`src/rtl/sccb_init_sequencer_if.sv`:
```
// ROM fetch port and SCCB write-request port of sccb_init_sequencer.
// Handshake: sccb_req rises with sccb_reg/sccb_wdata stable and is held until a
// one-cycle sccb_done (sccb_nack qualified by it) is seen; it drops the following cycle.
interface sccb_init_sequencer_if #(
  parameter int ADDR_W = 8
);
  logic [ADDR_W-1:0] rom_addr;
  logic [23:0]       rom_data;
  logic              sccb_req;
  logic [15:0]       sccb_reg;
  logic [7:0]        sccb_wdata;
  logic              sccb_done;
  logic              sccb_nack;

  modport master (
    output rom_addr, sccb_req, sccb_reg, sccb_wdata,
    input  rom_data, sccb_done, sccb_nack
  );

  modport slave (
    input  rom_addr, sccb_req, sccb_reg, sccb_wdata,
    output rom_data, sccb_done, sccb_nack
  );
endinterface

```
`src/rtl/sccb_init_sequencer.sv`:
```
// Walks a camera register table in ROM and issues one SCCB write per entry.
// Optional macro SCCB_RETRY_EN: retry a NACKed entry up to MAX_RETRY times.
module sccb_init_sequencer #(
  parameter int ADDR_W        = 8,
  parameter int PWRUP_CYCLES  = 20000,
  parameter int CYCLES_PER_MS = 50000,
  parameter int MAX_RETRY     = 3
) (
  input  logic                  CLK,
  input  logic                  RESETn,
  input  logic                  start,
  sccb_init_sequencer_if.master bus,
  output logic                  busy,
  output logic                  init_done,
  output logic                  error,
  output logic [ADDR_W-1:0]     err_index,
  output logic [3:0]            dbg_state
);

  typedef enum logic [3:0] {
    S_IDLE   = 4'd0,
    S_PWRUP  = 4'd1,
    S_FETCH  = 4'd2,
    S_DECODE = 4'd3,
    S_ISSUE  = 4'd4,
    S_WAIT   = 4'd5,
    S_DELAY  = 4'd6,
    S_DONE   = 4'd7,
    S_ERROR  = 4'd8
  } state_t;

  localparam int PWR_W = (PWRUP_CYCLES > 1) ? $clog2(PWRUP_CYCLES) : 1;
  localparam int DLY_W = $clog2(255 * CYCLES_PER_MS + 1);
  localparam logic [ADDR_W-1:0] LAST_ADDR = {ADDR_W{1'b1}};

  state_t            state_q, state_d;
  logic [ADDR_W-1:0] rom_addr_q, rom_addr_d;
  logic              req_q, req_d;
  logic [15:0]       reg_q, reg_d;
  logic [7:0]        wdata_q, wdata_d;
  logic              busy_q, busy_d;
  logic              done_q, done_d;
  logic              error_q, error_d;
  logic [ADDR_W-1:0] err_index_q, err_index_d;
  logic [PWR_W-1:0]  pwr_cnt_q, pwr_cnt_d;
  logic [DLY_W-1:0]  dly_cnt_q, dly_cnt_d;

`ifdef SCCB_RETRY_EN
  localparam int RETRY_W = ($clog2(MAX_RETRY + 1) < 1) ? 1 : $clog2(MAX_RETRY + 1);
  logic [RETRY_W-1:0] retry_q, retry_d;
`endif

  logic advance;
  logic to_done;
  logic to_error;

  always_comb begin
    state_d     = state_q;
    rom_addr_d  = rom_addr_q;
    req_d       = req_q;
    reg_d       = reg_q;
    wdata_d     = wdata_q;
    busy_d      = busy_q;
    done_d      = done_q;
    error_d     = error_q;
    err_index_d = err_index_q;
    pwr_cnt_d   = pwr_cnt_q;
    dly_cnt_d   = dly_cnt_q;
    advance     = 1'b0;
    to_done     = 1'b0;
    to_error    = 1'b0;
`ifdef SCCB_RETRY_EN
    retry_d     = retry_q;
`endif

    case (state_q)
      S_IDLE, S_DONE, S_ERROR: begin
        if (start) begin
          done_d      = 1'b0;
          error_d     = 1'b0;
          err_index_d = '0;
          rom_addr_d  = '0;
          busy_d      = 1'b1;
          pwr_cnt_d   = '0;
          state_d     = S_PWRUP;
        end
      end
      S_PWRUP: begin
        if (pwr_cnt_q == PWR_W'(PWRUP_CYCLES - 1)) state_d = S_FETCH;
        else pwr_cnt_d = pwr_cnt_q + 1'b1;
      end
      S_FETCH: begin
`ifdef SCCB_RETRY_EN
        retry_d = '0;
`endif
        state_d = S_DECODE;
      end
      S_DECODE: begin
        if (bus.rom_data[23:8] == 16'hFFFF) begin
          to_done = 1'b1;
        end else if (bus.rom_data[23:8] == 16'hFFFE) begin
          if (bus.rom_data[7:0] == 8'd0) advance = 1'b1;
          else begin
            dly_cnt_d = DLY_W'(bus.rom_data[7:0]) * DLY_W'(CYCLES_PER_MS);
            state_d   = S_DELAY;
          end
        end else begin
          reg_d   = bus.rom_data[23:8];
          wdata_d = bus.rom_data[7:0];
          state_d = S_ISSUE;
        end
      end
      S_ISSUE: begin
        req_d   = 1'b1;
        state_d = S_WAIT;
      end
      S_WAIT: begin
        if (bus.sccb_done) begin
          req_d = 1'b0;
          if (!bus.sccb_nack) advance = 1'b1;
          else begin
`ifdef SCCB_RETRY_EN
            if (retry_q < RETRY_W'(MAX_RETRY)) begin
              retry_d = retry_q + 1'b1;
              state_d = S_ISSUE;
            end else begin
              to_error = 1'b1;
            end
`else
            to_error = 1'b1;
`endif
          end
        end
      end
      S_DELAY: begin
        if (dly_cnt_q <= DLY_W'(1)) advance = 1'b1;
        else dly_cnt_d = dly_cnt_q - 1'b1;
      end
      default: state_d = S_IDLE;
    endcase

    // The last table slot ends the walk rather than wrapping back to entry 0.
    if (advance) begin
      if (rom_addr_q == LAST_ADDR) to_done = 1'b1;
      else begin
        rom_addr_d = rom_addr_q + 1'b1;
        state_d    = S_FETCH;
      end
    end
    if (to_done) begin
      state_d = S_DONE;
      busy_d  = 1'b0;
      done_d  = 1'b1;
    end
    if (to_error) begin
      state_d     = S_ERROR;
      busy_d      = 1'b0;
      error_d     = 1'b1;
      err_index_d = rom_addr_q;
    end
  end

  always_ff @(posedge CLK or negedge RESETn) begin
    if (!RESETn) begin
      state_q     <= S_IDLE;
      rom_addr_q  <= '0;
      req_q       <= 1'b0;
      reg_q       <= '0;
      wdata_q     <= '0;
      busy_q      <= 1'b0;
      done_q      <= 1'b0;
      error_q     <= 1'b0;
      err_index_q <= '0;
      pwr_cnt_q   <= '0;
      dly_cnt_q   <= '0;
`ifdef SCCB_RETRY_EN
      retry_q     <= '0;
`endif
    end else begin
      state_q     <= state_d;
      rom_addr_q  <= rom_addr_d;
      req_q       <= req_d;
      reg_q       <= reg_d;
      wdata_q     <= wdata_d;
      busy_q      <= busy_d;
      done_q      <= done_d;
      error_q     <= error_d;
      err_index_q <= err_index_d;
      pwr_cnt_q   <= pwr_cnt_d;
      dly_cnt_q   <= dly_cnt_d;
`ifdef SCCB_RETRY_EN
      retry_q     <= retry_d;
`endif
    end
  end

  assign bus.rom_addr   = rom_addr_q;
  assign bus.sccb_req   = req_q;
  assign bus.sccb_reg   = reg_q;
  assign bus.sccb_wdata = wdata_q;
  assign busy           = busy_q;
  assign init_done      = done_q;
  assign error          = error_q;
  assign err_index      = err_index_q;
  assign dbg_state      = state_q;

endmodule

```
`src/flat_wrapper.sv`:
```
// flat-port wrapper written by rule: the top's interface ports become plain ports
module sccb_init_sequencer_flat 
#(
  parameter int ADDR_W        = 8,
  parameter int PWRUP_CYCLES  = 20000,
  parameter int CYCLES_PER_MS = 50000,
  parameter int MAX_RETRY     = 3
)
  (CLK, RESETn, start, busy, init_done, error, err_index, dbg_state, bus_rom_addr, bus_sccb_req, bus_sccb_reg, bus_sccb_wdata, bus_rom_data, bus_sccb_done, bus_sccb_nack);
  sccb_init_sequencer_if #(.ADDR_W(ADDR_W)) bus_i ();
  input  logic CLK;
  input  logic RESETn;
  input  logic start;
  output logic busy;
  output logic init_done;
  output logic error;
  output logic [ADDR_W-1:0] err_index;
  output logic [3:0] dbg_state;
  output wire logic [$bits(bus_i.rom_addr)-1:0] bus_rom_addr;
  output wire logic [$bits(bus_i.sccb_req)-1:0] bus_sccb_req;
  output wire logic [$bits(bus_i.sccb_reg)-1:0] bus_sccb_reg;
  output wire logic [$bits(bus_i.sccb_wdata)-1:0] bus_sccb_wdata;
  input wire logic [$bits(bus_i.rom_data)-1:0] bus_rom_data;
  input wire logic [$bits(bus_i.sccb_done)-1:0] bus_sccb_done;
  input wire logic [$bits(bus_i.sccb_nack)-1:0] bus_sccb_nack;
  assign bus_rom_addr = bus_i.rom_addr;
  assign bus_sccb_req = bus_i.sccb_req;
  assign bus_sccb_reg = bus_i.sccb_reg;
  assign bus_sccb_wdata = bus_i.sccb_wdata;
  assign bus_i.rom_data = bus_rom_data;
  assign bus_i.sccb_done = bus_sccb_done;
  assign bus_i.sccb_nack = bus_sccb_nack;
  sccb_init_sequencer #(.ADDR_W(ADDR_W), .PWRUP_CYCLES(PWRUP_CYCLES), .CYCLES_PER_MS(CYCLES_PER_MS), .MAX_RETRY(MAX_RETRY)) u_core (.CLK(CLK), .RESETn(RESETn), .start(start), .bus(bus_i), .busy(busy), .init_done(init_done), .error(error), .err_index(err_index), .dbg_state(dbg_state));
endmodule
```
`config.mk`:
```
export PLATFORM = ihp-sg13g2
export DESIGN_NAME = sccb_init_sequencer_flat
export DESIGN_NICKNAME = d
export VERILOG_FILES = /design/src/rtl/sccb_init_sequencer_if.sv /design/src/rtl/sccb_init_sequencer.sv /design/src/flat_wrapper.sv
export SDC_FILE = /design/constraint.sdc
export NUM_CORES = 1
export LEC_CHECK = 0
export ABC_CLOCK_PERIOD_IN_PS = 1900
export BUFFER_PORTS_ARGS = -buffer_cell sg13g2_buf_2
export CAP_MARGIN = 20
export CELL_PAD_IN_SITES_DETAIL_PLACEMENT = 1
export CELL_PAD_IN_SITES_GLOBAL_PLACEMENT = 1
export CORE_MARGIN = 30
export CORE_UTILIZATION = 47
export CTS_CLUSTER_DIAMETER = 40
export DETAILED_ROUTE_END_ITERATION = 7
export GPL_ROUTABILITY_DRIVEN = 1
export HOLD_SLACK_MARGIN = 0.08
export MAX_ROUTING_LAYER = Metal4
export PLACE_DENSITY_LB_ADDON = 0.1
export SETUP_SLACK_MARGIN = 0.1
export SYNTH_ARGS = -nofsm -noshare
export SYNTH_HDL_FRONTEND = slang
export SYNTH_SLANG_ARGS = --single-unit
```
`constraint.sdc`:
```
create_clock -name CLK -period 1.9 [get_ports CLK]
set_input_delay 0.19 -clock CLK [delete_from_list [all_inputs] [get_ports CLK]]
set_output_delay 0.19 -clock CLK [all_outputs]
set_load 0.03 [all_outputs]
```
Word level (Yosys, flattened, before mapping). Cells that the tools add are included.

Add/sub/neg operators: 3. Multiply operators: 1. Magnitude comparators: 1. Equal/unequal tests: 19. Mux-type cells: 49. Bitwise operators: 2. Reductions and logical operators: 20.

Operators by type and width (count): two-way mux 24 bit (4); two-way mux 8 bit (7); case mux 24 bit (2 select lines) (1); two-way mux 4 bit (9); == test 16 bit, second input constant (2); two-way mux 15 bit (2); case mux 15 bit (2 select lines) (1); less-or-equal comparator 24 x 1 -> 1 bit, second input constant (1); case mux 4 bit (6 select lines) (1); subtractor 24 x 1 -> 24 bit, second input constant (1); two-way mux 1 bit (22); multiplier 8 x 12 -> 20 bit, second input constant (1); == test 4 x 3 -> 1 bit, second input constant (4); adder 15 x 1 -> 15 bit, second input constant (1); == test 15 bit, second input constant (1); nonzero test 2 bit (7); != test 2 bit, second input constant (6); adder 8 x 1 -> 8 bit, second input constant (1); == test 4 x 2 -> 1 bit, second input constant (2); == test 8 bit, second input constant (1); zero test 8 bit (1); AND reduction 2 bit (4); AND reduction 3 bit (2); nonzero test 3 bit (2); other kinds (10) (11).

Register bits: 87. Bits of input ports: 29.

Depth between registers and ports, before layout. Gate-level depths: netlist of run 1.

Depth in word-level cells: 9. Gate-level depth with buffers: 13.

Least setup slack after synthesis of run 1. No wires, ideal clock.

Path kind: reg2reg. From: register u_core.state_q[2] (netlist: u_core.dbg_state[2]). To: register u_core.pwr_cnt_q[14]. Library setup time: 122 ps. Arrival time: 1519 ps. Setup slack: 259 ps. Cell stages (with the launch flop): 13. Path buffers: 3. Clock period less this slack: 1641 ps. Path through: dfrbpq_1 -> buf_1 -> inv_1 -> nor3_1 -> and2_1 -> a21o_1 -> buf_2 -> and2_1 -> buf_1 -> and4_1 -> nand3_1 -> xor2_1 -> nor2_1.

Cells in the longest elaborated chain, start to end: 4. Elaborated cells on any way between the ends: 10. Those cells by class: 5 x eq/ne; 1 x mux; 4 x reduce/logical.

Ends and longest elaborated chain: start: declaration (RTL line sccb_init_sequencer.sv:36) `state_t state_q, state_d;`; start signal: assignment (RTL line sccb_init_sequencer.sv:180) `state_q <= state_d;`; == test 4 x 3 -> 1 bit, or another cell as far along (RTL line sccb_init_sequencer.sv:76) `case (state_q)`; OR reduction 3 bit (RTL line sccb_init_sequencer.sv:76); != test 2 bit (no line) / nonzero test 2 bit (equally long branches); AND reduction 3 bit (no line); end signal: assignment (RTL line sccb_init_sequencer.sv:189) `pwr_cnt_q <= pwr_cnt_d;`; end: declaration (RTL line sccb_init_sequencer.sv:45) `logic [PWR_W-1:0] pwr_cnt_q, pwr_cnt_d;`.

Several ways; a longest one is shown, not always the timed one. A chain may end at the register's enable or synchronous reset.

Worst setup path in the final report of run 1.
From: register u_core.dly_cnt_q[16]. To: register u_core.dly_cnt_q[23].

Cells in the longest elaborated chain, start to end: 3. Elaborated cells on any way between the ends: 6. Those cells by class: 1 x add/sub; 1 x order compare; 1 x eq/ne; 2 x mux; 1 x reduce/logical.

Ends and longest elaborated chain: start: declaration (RTL line sccb_init_sequencer.sv:46) `logic [DLY_W-1:0] dly_cnt_q, dly_cnt_d;`; start signal: assignment (RTL line sccb_init_sequencer.sv:190) `dly_cnt_q <= dly_cnt_d;`; subtractor 24 x 1 -> 24 bit / less-or-equal comparator 24 x 1 -> 1 bit (equally long branches) (RTL line sccb_init_sequencer.sv:137, sccb_init_sequencer.sv:136); two-way mux 24 bit / != test 2 bit (equally long branches); case mux 24 bit (2 select lines) / AND reduction 5 bit (equally long branches).

Several ways; a longest one is shown, not always the timed one. The select of a mux whose other input is x is not followed.

==> results of run 1 <==
## how the worst max path moves through the flow
| stage | cells past startpoint | endpoint | slack [ns] | from |
|---|---|---|---|---|
| 2_1_floorplan | 12 | u_core.pwr_cnt_q[14]$_DFFE_PN0P_ | 0.26 | u_core.dbg_state[2]$_DFF_PN0_ |
| 3_3_place_gp | 13 | u_core.dly_cnt_q[16]$_DFFE_PN0P_ | -0.02 | bus_rom_data[6] |
| 3_5_place_dp | 12 | u_core.dly_cnt_q[22]$_DFFE_PN0P_ | -0.08 | bus_rom_data[4] |
| 4_1_cts | 8 | u_core.dly_cnt_q[4]$_DFFE_PN0P_ | 0.14 | u_core.dbg_state[2]$_DFF_PN0_ |
| 5_1_grt | 10 | u_core.bus.rom_addr[4]$_DFF_PN0_ | 0.06 | u_core.dbg_state[2]$_DFF_PN0_ |
| 6_report | 9 | u_core.dly_cnt_q[23]$_DFFE_PN0P_ | 0.20 | u_core.dly_cnt_q[16]$_DFFE_PN0P_ |
## per-layer routing
metal	GRT usage (%)	routed length (um)
Metal5	-	0
Metal4	0.277	1530
Metal3	12.8	13600
Metal2	24.0	18100
## area by class of cell
type / instances / area share, %
Clock buffer: 17 / 5.13
Clock inverter: 9 / 0.335
Sequential cell: 87 / 29.2
Inverter: 42 / 1.58
Timing Repair Buffer: 258 / 15.9
Multi-Input combinational cell: 681 / 47.9
## where the power goes
part           total [mW]  switching (mW)  internal (mW)
clock network        1.87           0.596           1.27
registers            2.46         0.00263           2.45
logic               0.697           0.411          0.287
total                5.02            1.01           4.01
## worst max-delay path, stage by stage (launching register included)
cell,delay (ns)
dfrbpq_1,0.21
nor4_1,0.24
nand4_1,0.19
buf_1,0.12
nor2_1,0.16
and2_1,0.17
nand2b_1,0.11
o21ai_1,0.16
a22oi_1,0.09
a21o_1,0.14
## placed cells by master (no fill, tap or decap), drive strengths merged
master | netlist | layout
nor4 | 12 | 12
o21ai | 92 | 92
nand4 | 20 | 20
a21o | 17 | 17
xnor2 | 34 | 34
nor2 | 100 | 100
nand2b | 26 | 26
and4 | 2 | 2
mux2 | 32 | 32
nand2 | 60 | 60
and3 | 6 | 6
or3 | 2 | 2
nand3 | 30 | 30
nor2b | 31 | 31
a22oi | 45 | 45
a21oi | 57 | 57
dfrbpq | 87 | 87
nor3 | 33 | 33
nand3b | 9 | 9
inv | 42 | 51
or2 | 6 | 6
buf | 72 | 265
and2 | 31 | 31
a221oi | 13 | 13
or4 | 1 | 1
dlygate4sd3 | 0 | 10
xor2 | 22 | 22
## metrics by stage
| stage | power, mW | cell area (um2) | utilization, % |
|---|---|---|---|
| floorplan | 2.91 | 12200 | - |
| global placement | 3.13 | 13500 | 53.1 |
| CTS | 5.05 | 14500 | 56.8 |
| detailed placement | 3.15 | 13500 | 53.1 |
| global route | 5.20 | 14600 | 57.3 |
| finish | 5.02 | 14600 | 57.3 |
## cells by family (layout without fill, tap and decap cells)
kind of cell              count (synthesis)  in the layout  synth area share, %
buffers and inverters                   114            326                 8.43
AOI/OAI and AO/OA                       224            224                 18.5
and+or+nand+nor                         369            369                 26.7
DFF                                      87             87                 34.9
muxes                                    32             32                 4.76
xor gates and xnor gates                 56             56                 6.66
## timing repair
action,in CTS,in global routing
resized for setup,0,13
endpoints found under the hold margin,10,0
hold buffers,10,0
setup buffers,0,3
setup endpoints to repair,0,26
==> summary.md, run 1 <==
| Metric | Value |
|---|---|
| Row Count | 42 |
| Final std cells w/o fill | 1094 |
| Via count | between 7000 and 8000 |
| R2R setup slack | 0.20 ns |
| Worst setup SP type | register |
| CTS Buf Count | 17 |
| Vias per inst | 6.71 |
| CTS tree | built |
| HPWL Detailed | 26.8 mm |
| Slew @ Worst Pin | 0.392 ns |
| Max Transition Viols Final | 0 |
| Share of layout cells above drive strength 1 | 14.1% |
| Clock buffer depth | 2 |
| Place WS | -0.0806 ns |
| Detailed Routing Iterations Pass 1 | 4 |
| Mapped Area | 0.0122 mm2 |
| Final nets | around 1100 |
| Worst-skew pair later-pin latency | 0.31 ns |
| Root Buffer | buf_8 |
| Synth top area share | a little over a third |
| Distinct cells, synth | 38 |
| Maxcap violations | 0 |
| Layout Area Growth over Synthesis | 19.8% |
| Final min period | 1.70 ns |
| Max-fanout violation count | 1 |
| Hold depth | 2 |
| Synth area leader | dfrbpq_1 |
| Tcrit/Tclk final | 89.7% |
| Status | finished with violations |
| WHS | 0.111 ns |
| Achievable clock frequency | 0.587 GHz |
| Worst VDD drop | around 8.0 mV |
| Tot GR Track Use | 12.4% |
| Top-count cell post-synth | nor2_1 |
| Worst r2r src | u_core.dly_cnt_q[16]$_DFFE_PN0P_ |
| Largest register FFs | 24 |
| Hold Startpoint | bus_rom_data[23] |
| Core ar. | 0.0255 mm2 |
| Initial core utilization | 47.8% |
| Setup violators final | 0 |
| Avg Inst Size Synth | between 10 and 15 um2 |
| Routed length per instance | around 30 um |
| # clock sinks | 87 |
| Synth warn | 1 |
| First-pass GRT wire length | 51.6 mm |
| Synth Flop Type | dfrbpq_1 |
| I/O Pins | 77 |
| Pwr dens | 344 mW/mm2 |
| Max FO, Critical Path | 4 |
| Reg2reg path depth | 9 |
| Fill cell count | 1866 |
| Initial antenna violation count | 0 |
| RSZ-0062 raised after global routing | false |
| Clock-pin transition on the worst setup and hold timing paths | 0.03 ns |
| Vias in the first global route | 7392 |
| Tapcells | 0 |
| Largest net degree at the start of global routing | 17 |
| CP Class | register to register |
| Min-Delay Endpoint | u_core.bus.sccb_reg[15]$_DFFE_PN0P_ |
| Register Area | 0.00426 mm2 |
| Grt total ovfl | 0 |
| Register bit total from synthesis | 87 |
| Slew HR | between 80% and 90% |
| Top cells by count, synth | nor2_1 (99), o21ai_1 (92), dfrbpq_1 (87) |
| DP Cell Count | 1055 |
| DRC errors left | 0 |
| Path type of the worst min-delay path | primary input to register |
| Area of the multi-input gates | 0.00700 mm2 |
| PnR worst setup slack | between 0.15 and 0.2 ns |
| Fin Setup TNS | 0 ns |
| Die footprint | 0.0489 mm2 |
| Final hold vios | 0 |
| Die Wd | 221 um |
| DRT Wirelength | 33.3 mm |
| Antenna diodes | 0 |
| DIE HEIGHT | around 220 um |
| CP Capture Type | register |
| Synth area leaders | dfrbpq_1 (35%), o21ai_1 (6.8%), nor2_1 (5.9%), mux2_1 (4.8%), xnor2_1 (4.0%) |
| Net Count, Synth | 911 |
| Sequential-to-total area share from yosys stat | about a third |
| H-Tree Depth | 4 |
| Antenna viol nets, final | 0 |
| Buffers on Ports | 76 |
| Failing checks | fanout limit |
| Layout Skew | 0.0210 ns |
| Final GP Congestion | 0.655 |
| Reg-to-Reg End | u_core.dly_cnt_q[23]$_DFFE_PN0P_ |
| Lkg Pwr | 638 nW |
| Post-Syn Instances | slightly below 900 |
| Crit path required time | 2.09 ns |
| DRT iter0 DRCs | 527 |
| Crit path DAT | 1.90 ns |
(Power assumes the default switching activity.)
==> run 2: changes to the inputs <==
--- a/config.mk
+++ b/config.mk
@@ -18,6 +18,7 @@
 export HOLD_SLACK_MARGIN = 0.08
 export MAX_ROUTING_LAYER = Metal4
 export PLACE_DENSITY_LB_ADDON = 0.1
+export REMOVE_ABC_BUFFERS = 1
 export SETUP_SLACK_MARGIN = 0.1
 export SYNTH_ARGS = -nofsm -noshare
 export SYNTH_HDL_FRONTEND = slang
==> run 2 against run 1 <==
Compared with the run above:
- the flow still finishes with violations (fanout limit)
- clock skew is 0.0038 ns lower
- sequential share of layout area is 0.27 points lower
- register-to-register slack hardly changed
- via count is 0.97% lower
- sequential cell count stayed put
- routed wire length is 0.92% lower
- sequential power hardly changed
- critical path type unchanged
- largest cell class unchanged
- largest power group unchanged
==> summary.md, run 2 (synthesis results as in run 1) <==
| Metric | Value |
|---|---|
| PnR worst setup slack | 0.208 ns |
| Metal3 WL | between 10 and 15 mm |
| Worst setup path startpoint | u_core.pwr_cnt_q[1]$_DFFE_PN0P_ |
| Via count | 7265 |
| Tcrit/Tclk final | approximately nine tenths |
| WHS | 0.106 ns |
| Antenna viol nets, final | 0 |
| Cell family with most CP delay | simple AND/OR/NAND/NOR gates |
| Lkg Pwr | 636 nW |
| Critical path cell sequence | and2_1 > nand4_1 > nor4_2 > buf_2 > o21ai_1 > a21o_2 > and2_2 > and4_1 > and2_1 > xnor2_1 > nor2_1 |
| Buffers on Ports | 76 |
| Largest register FFs | 24 |
| # clock sinks | 87 |
| Metal3 usage | 12.8% |
| DRC errors left | 0 |
| Pint | 4.02 mW |
| H-Tree Depth | 4 |
| Status | finished with violations |
| Clock buffer depth | 2 |
| Routed length per instance | slightly below 30 um |
| HPWL Detailed | 26.9 mm |
| Worst-skew pair later-pin latency | 0.31 ns |
| Final hold vios | 0 |
| Detailed Routing Iterations Pass 1 | 5 |
| Initial core utilization | 47.8% |
| Net switching power | 1.01 mW |
| RSZ-0062 raised after global routing | true |
| Vias per inst | 6.53 |
| Most used routing layer | Metal2 |
| Die Wd | 221 um |
| Worst path max stage delay | 0.24 ns |
| Most frequent cells in the layout | buf_1 (159), nor2_1 (97), buf_2 (96) |
| Max-fanout violation count | 1 |
| DIE HEIGHT | 221 um |
| Slew HR | 86.7% |
| Pwr dens | 341 mW/mm2 |
| Comb power frac | 14.0% |
| Worst setup SP type | register |
| Path type of the worst min-delay path | primary input to register |
| Total power | roughly 5.0 mW |
| Crit path required time | ~2.1 ns |
| CTS tree | built |
| Clk pwr share | 37.2% |
| Achievable clock frequency | between 0.5 and 0.6 GHz |
| Initial antenna violation count | 0 |
| Core ar. | 0.0255 mm2 |
| Vias in the first global route | between 7000 and 8000 |
| Commonest non-fill, non-tap cell in the layout | buf_1 |
| Slew @ Worst Pin | 0.334 ns |
| Routed length on Metal4 | 1.03 mm |
| Max Transition Viols Final | 0 |
| Layout Skew | 0.0172 ns |
| First-pass GRT wire length | 51.3 mm |
| Layout Area Growth over Synthesis | 21.0% |
| CP Capture Type | register |
| Failing checks | fanout limit |
| Metal2 WL | 18.2 mm |
| Antenna diodes | 0 |
| Fin Setup TNS | 0 ns |
| Place WS | -0.0725 ns |
| Root Buffer | buf_8 |
| Slowest-stage cell, CP | nand4_1 |
| Worst VDD drop | 7.82 mV |
| Final nets | between 1000 and 1500 |
| I/O Pins | between 70 and 80 |
| Crit path DAT | 1.88 ns |
| CP Class | register to register |
| Maxcap violations | 0 |
| Share of layout cells above drive strength 1 | 14.5% |
| DRT iter0 DRCs | 395 |
| Reg power frac | 48.8% |
| Grt total ovfl | 0 |
| DRT Wirelength | 33.0 mm |
| Fill cell count | 1851 |
| Grt Metal4 use | 0.0895% |
| CTS Buf Count | 17 |
| Tot GR Track Use | 12.3% |
| Row Count | between 40 and 50 |
| Metal2 usage | 23.8% |
| Final GP Congestion | between 0.6 and 0.7 |
| Final min period | 1.69 ns |
| Setup violators final | 0 |
| Hold Startpoint | bus_rom_data[15] |
| Sw Share | approximately 20% |
| Critical Path Most Common Cell | and2_1 |
| Clock-pin transition on the worst setup and hold timing paths | 0.03 ns |
| Max FO, Critical Path | 4 |
| Worst r2r src | u_core.pwr_cnt_q[1]$_DFFE_PN0P_ |
| Tapcells | 0 |
| Bufs and invs on worst path | 1 |
| Die footprint | 0.0489 mm2 |
| Largest net degree at the start of global routing | 17 |
## run 2: cell types whose count changed in the layout (fill, tap and decap cells not counted), sizes merged
cell | previous run | this run
buf | 265 | 287
dlygate4sd3 | 10 | 7
## run 2: timing repair
item,CTS,global route
setup buffers,0,12
hold buffers,7,0
pin swaps,2,10
gates resized for setup,5,14
hold endpoints to repair,7,0
setup endpoints to repair,8,40
## run 2: stage by stage
step	area [um2]	util (%)	std cells
2_1_floorplan	11400	-	810
3_3_place_gp	13700	53.5	1068
6_report	14800	57.8	1113
5_1_grt	14800	57.8	1113
4_1_cts	14600	57.3	1101
3_5_place_dp	13700	53.5	1068
## run 2: path summary, 6_finish.rpt
check                                                       end  depth (start not counted)  slack, ns
max reg2reg                    u_core.pwr_cnt_q[13]$_DFFE_PN0P_                         11       0.21
max in group asynchronous      u_core.dly_cnt_q[17]$_DFFE_PN0P_                          3       1.18
min reg2reg                    u_core.dly_cnt_q[11]$_DFFE_PN0P_                          2       0.31
min                          u_core.bus.sccb_reg[7]$_DFFE_PN0P_                          2       0.11
max                            u_core.pwr_cnt_q[13]$_DFFE_PN0P_                         11       0.21
min in group asynchronous  u_core.bus.sccb_wdata[7]$_DFFE_PN0P_                          1       0.14
## run 2: routing by layer
metal	part of all wire, %	up-vias
Metal1	-	3581
Metal2	55	3489
Metal3	42	195
Metal4	3.1	0
Metal5	0	-
## run 2: cell type report
cell class / instances / area (um2) / area share [%]
multi-input combinational: 681 / 7010 / 47.5
sequential: 87 / 4270 / 28.9
timing repair buffer: 277 / 2460 / 16.6
clock buffer: 17 / 749 / 5.07
inverter: 42 / 230 / 1.56
clock inverter: 9 / 49.0 / 0.332
## run 2: power groups by stage
stage / Sequential (mW) / Clock, mW / Combinational, mW
after floorplan: 2.48 / 0 / 0.354
after global placement: 2.48 / 0 / 0.657
after detailed placement: 2.48 / 0 / 0.681
after CTS: 2.45 / 1.90 / 0.692
after global routing: 2.45 / 1.97 / 0.773
final: 2.46 / 1.87 / 0.704
==> run 3: changes to the inputs <==
--- a/config.mk
+++ b/config.mk
@@ -17,7 +17,7 @@
 export GPL_ROUTABILITY_DRIVEN = 1
 export HOLD_SLACK_MARGIN = 0.08
 export MAX_ROUTING_LAYER = Metal4
-export PLACE_DENSITY_LB_ADDON = 0.1
+export PLACE_DENSITY = 0.81
 export REMOVE_ABC_BUFFERS = 1
 export SETUP_SLACK_MARGIN = 0.1
 export SYNTH_ARGS = -nofsm -noshare
==> run 3 against run 2 <==
Compared with the run above:
- the run still ends with fanout limit unresolved
- fmax decreased by 4.4%
- die area is the same
- clock skew shrank 0.0091 ns
- worst setup slack got worse by 0.077 ns
- highest routed layer unchanged
- sequential share of layout area grew 0.14 points
- clock-buffer cell count unchanged
- via count down 1.4%
- cell count is 0.81% lower
==> summary.md, run 3 (synthesis results as in run 1) <==
| Metric | Value |
|---|---|
| Status | finished with violations |
| Failing checks | fanout limit |
| Reg2reg path depth | 11 |
| Initial antenna violation count | 0 |
| Die footprint | roughly 0.049 mm2 |
| Layout Area Growth over Synthesis | 20.3% |
| Pint | about 4 mW |
| Core ar. | around 0.026 mm2 |
| Area of the multi-input gates | 0.00699 mm2 |
| Post-layout util | 57.5% |
| HPWL Detailed | 24.7 mm |
| Final GP Congestion | 0.638 |
| Setup crit end | u_core.dly_cnt_q[12]$_DFFE_PN0P_ |
| Place WS | -0.151 ns |
| # clock sinks | 87 |
| Slowest-stage cell, CP | dlygate4sd3_1 |
| Path type of the worst min-delay path | primary input to register |
| DRC errors left | 0 |
| Clock-pin transition on the worst setup and hold timing paths | ~0.03 ns |
| Net switching power | about 1 mW |
| Clk pwr share | a little under two fifths |
| Slew HR | 82.7% |
| Routed length per instance | 29.3 um |
| Critical Path Most Common Cell | and2_1 |
| DRT Wirelength | 32.3 mm |
| Tcrit/Tclk final | 93.1% |
| Sw Share | 20.0% |
| Register Area | between 0.004 and 0.005 mm2 |
| Initial core utilization | 47.8% |
| Max FO, Critical Path | 3 |
| Slew @ Worst Pin | 0.434 ns |
| DIE HEIGHT | 221 um |
| Detailed Routing Iterations Pass 1 | 5 |
| Lkg Pwr | between 600 and 700 nW |
| Largest net degree at the start of global routing | 17 |
| Setup violators final | 0 |
| Reg-to-Reg End | u_core.dly_cnt_q[12]$_DFFE_PN0P_ |
| Via count | 7160 |
| Critical path cell sequence | dlygate4sd3_1 > buf_2 > nand4_1 > nor4_2 > and2_1 > nand2_1 > inv_1 > nor2_1 > a21oi_1 > nand2b_1 > and2_1 > o21ai_1 |
| Vias in the first global route | 7281 |
| Most frequent cells in the layout | buf_1 (146), buf_2 (102), nor2_1 (97) |
| Reg power frac | 48.9% |
| Achievable clock frequency | 0.565 GHz |
| Worst r2r src | u_core.dly_cnt_q[5]$_DFFE_PN0P_ |
| Crit path DAT | 1.94 ns |
| Pwr dens | between 300 and 400 mW/mm2 |
| RSZ-0062 raised after global routing | true |
| Maxcap violations | 0 |
| Worst setup SP type | primary input |
| Buffers on Ports | 76 |
| Die Wd | 221 um |
| Cell area after placement | 0.0136 mm2 |
| Comb power frac | 13.7% |
| Fill cell count | about 1900 |
| Clock buffer depth | 2 |
| PnR worst setup slack | 0.131 ns |
| Worst-skew pair later-pin latency | about 0.30 ns |
| Max-fanout violation count | 1 |
| CP Capture Type | register |
| Tapcells | 0 |
| DRT iter0 DRCs | 404 |
| Row Count | 42 |
| Final min period | 1.77 ns |
| Antenna diodes | 0 |
| Fin Setup TNS | 0 ns |
| Crit path required time | 2.07 ns |
| First-pass GRT wire length | 49.3 mm |
| Root Buffer | buf_8 |
| Worst VDD drop | approximately 4.8 mV |
| R2R setup slack | 0.17 ns |
| Largest register FFs | 24 |
| Grt total ovfl | 0 |
| CP Class | primary input to register |
| Post-route cell area | ~0.015 mm2 |
| H-Tree Depth | 4 |
| Worst setup path startpoint | bus_rom_data[16] |
| Final hold vios | 0 |
| Worst path max stage delay | 0.35 ns |
| Antenna viol nets, final | 0 |
| I/O Pins | 77 |
| Final nets | between 1000 and 1500 |
| CTS Buf Count | 17 |
| CTS tree | built |
| Tot GR Track Use | 11.8% |
| Layout Skew | 0.00814 ns |
| Max Transition Viols Final | 0 |
| Share of layout cells above drive strength 1 | 14.6% |
| Vias per inst | 6.49 |
| Commonest non-fill, non-tap cell in the layout | buf_1 |
==> run 3: worst min path at each step <==
stage	depth (start not counted)	slack [ns]	to	start
after global routing	2	0.09	u_core.bus.sccb_reg[2]$_DFFE_PN0P_	bus_rom_data[10]
final	2	0.1	u_core.bus.sccb_reg[11]$_DFFE_PN0P_	bus_rom_data[19]
after floorplan	2	0.27	u_core.dly_cnt_q[11]$_DFFE_PN0P_	u_core.dly_cnt_q[11]$_DFFE_PN0P_
after global placement	2	0.29	u_core.dly_cnt_q[11]$_DFFE_PN0P_	u_core.dly_cnt_q[11]$_DFFE_PN0P_
after CTS	2	0.09	u_core.bus.sccb_reg[11]$_DFFE_PN0P_	bus_rom_data[19]
after detailed placement	2	0.29	u_core.dly_cnt_q[11]$_DFFE_PN0P_	u_core.dly_cnt_q[11]$_DFFE_PN0P_
==> run 3: power groups by stage <==
stage | logic [mW] | registers [mW] | clock network, mW
2_1_floorplan | 0.354 | 2.48 | 0
3_3_place_gp | 0.638 | 2.48 | 0
3_5_place_dp | 0.657 | 2.48 | 0
4_1_cts | 0.668 | 2.46 | 1.89
5_1_grt | 0.753 | 2.45 | 1.97
6_report | 0.687 | 2.46 | 1.88
==> run 3: metal layers <==
layer	wire length, um	GRT usage, %	vias up	part of all wire, %
Metal5	0	-	-	0
Metal1	-	-	3568	-
Metal3	13300	12.5	224	41
Metal2	17900	22.8	3368	55
Metal4	1180	0.0179	0	3.6
==> run 3: critical path, delay by kind of cell <==
family	cells	cell delay [ns]
and+or+nand+nor	7	0.97
buffers and inverters	3	0.55
AOI/OAI and AO/OA	2	0.23
==> run 3: through the flow <==
step | total power [mW] | hold slack, ns | instances
floorplan | 2.83 | 0.267 | 810
global placement | 3.12 | 0.286 | 1063
detailed placement | 3.13 | 0.292 | 1064
CTS | 5.01 | 0.0856 | 1095
global route | 5.18 | 0.0851 | 1104
finish | 5.02 | 0.100 | 1104
==> run 3: final cells by class <==
cell class / instances / area share [%]
clock buffers: 17 / 5.10
repair buffers: 268 / 16.3
inverters: 42 / 1.57
multi-input cells: 681 / 47.6
clock inverters: 9 / 0.334
flip-flops and latches: 87 / 29.0
==> run 3: what timing repair did <==
item | 4_1_cts | 5_1_grt
setup buffers | 0 | 7
hold buffers | 5 | 2
endpoints found under the hold margin | 5 | 2
endpoints found under the setup margin | 11 | 37
gates resized for setup | 1 | 20
pin swaps | 0 | 17
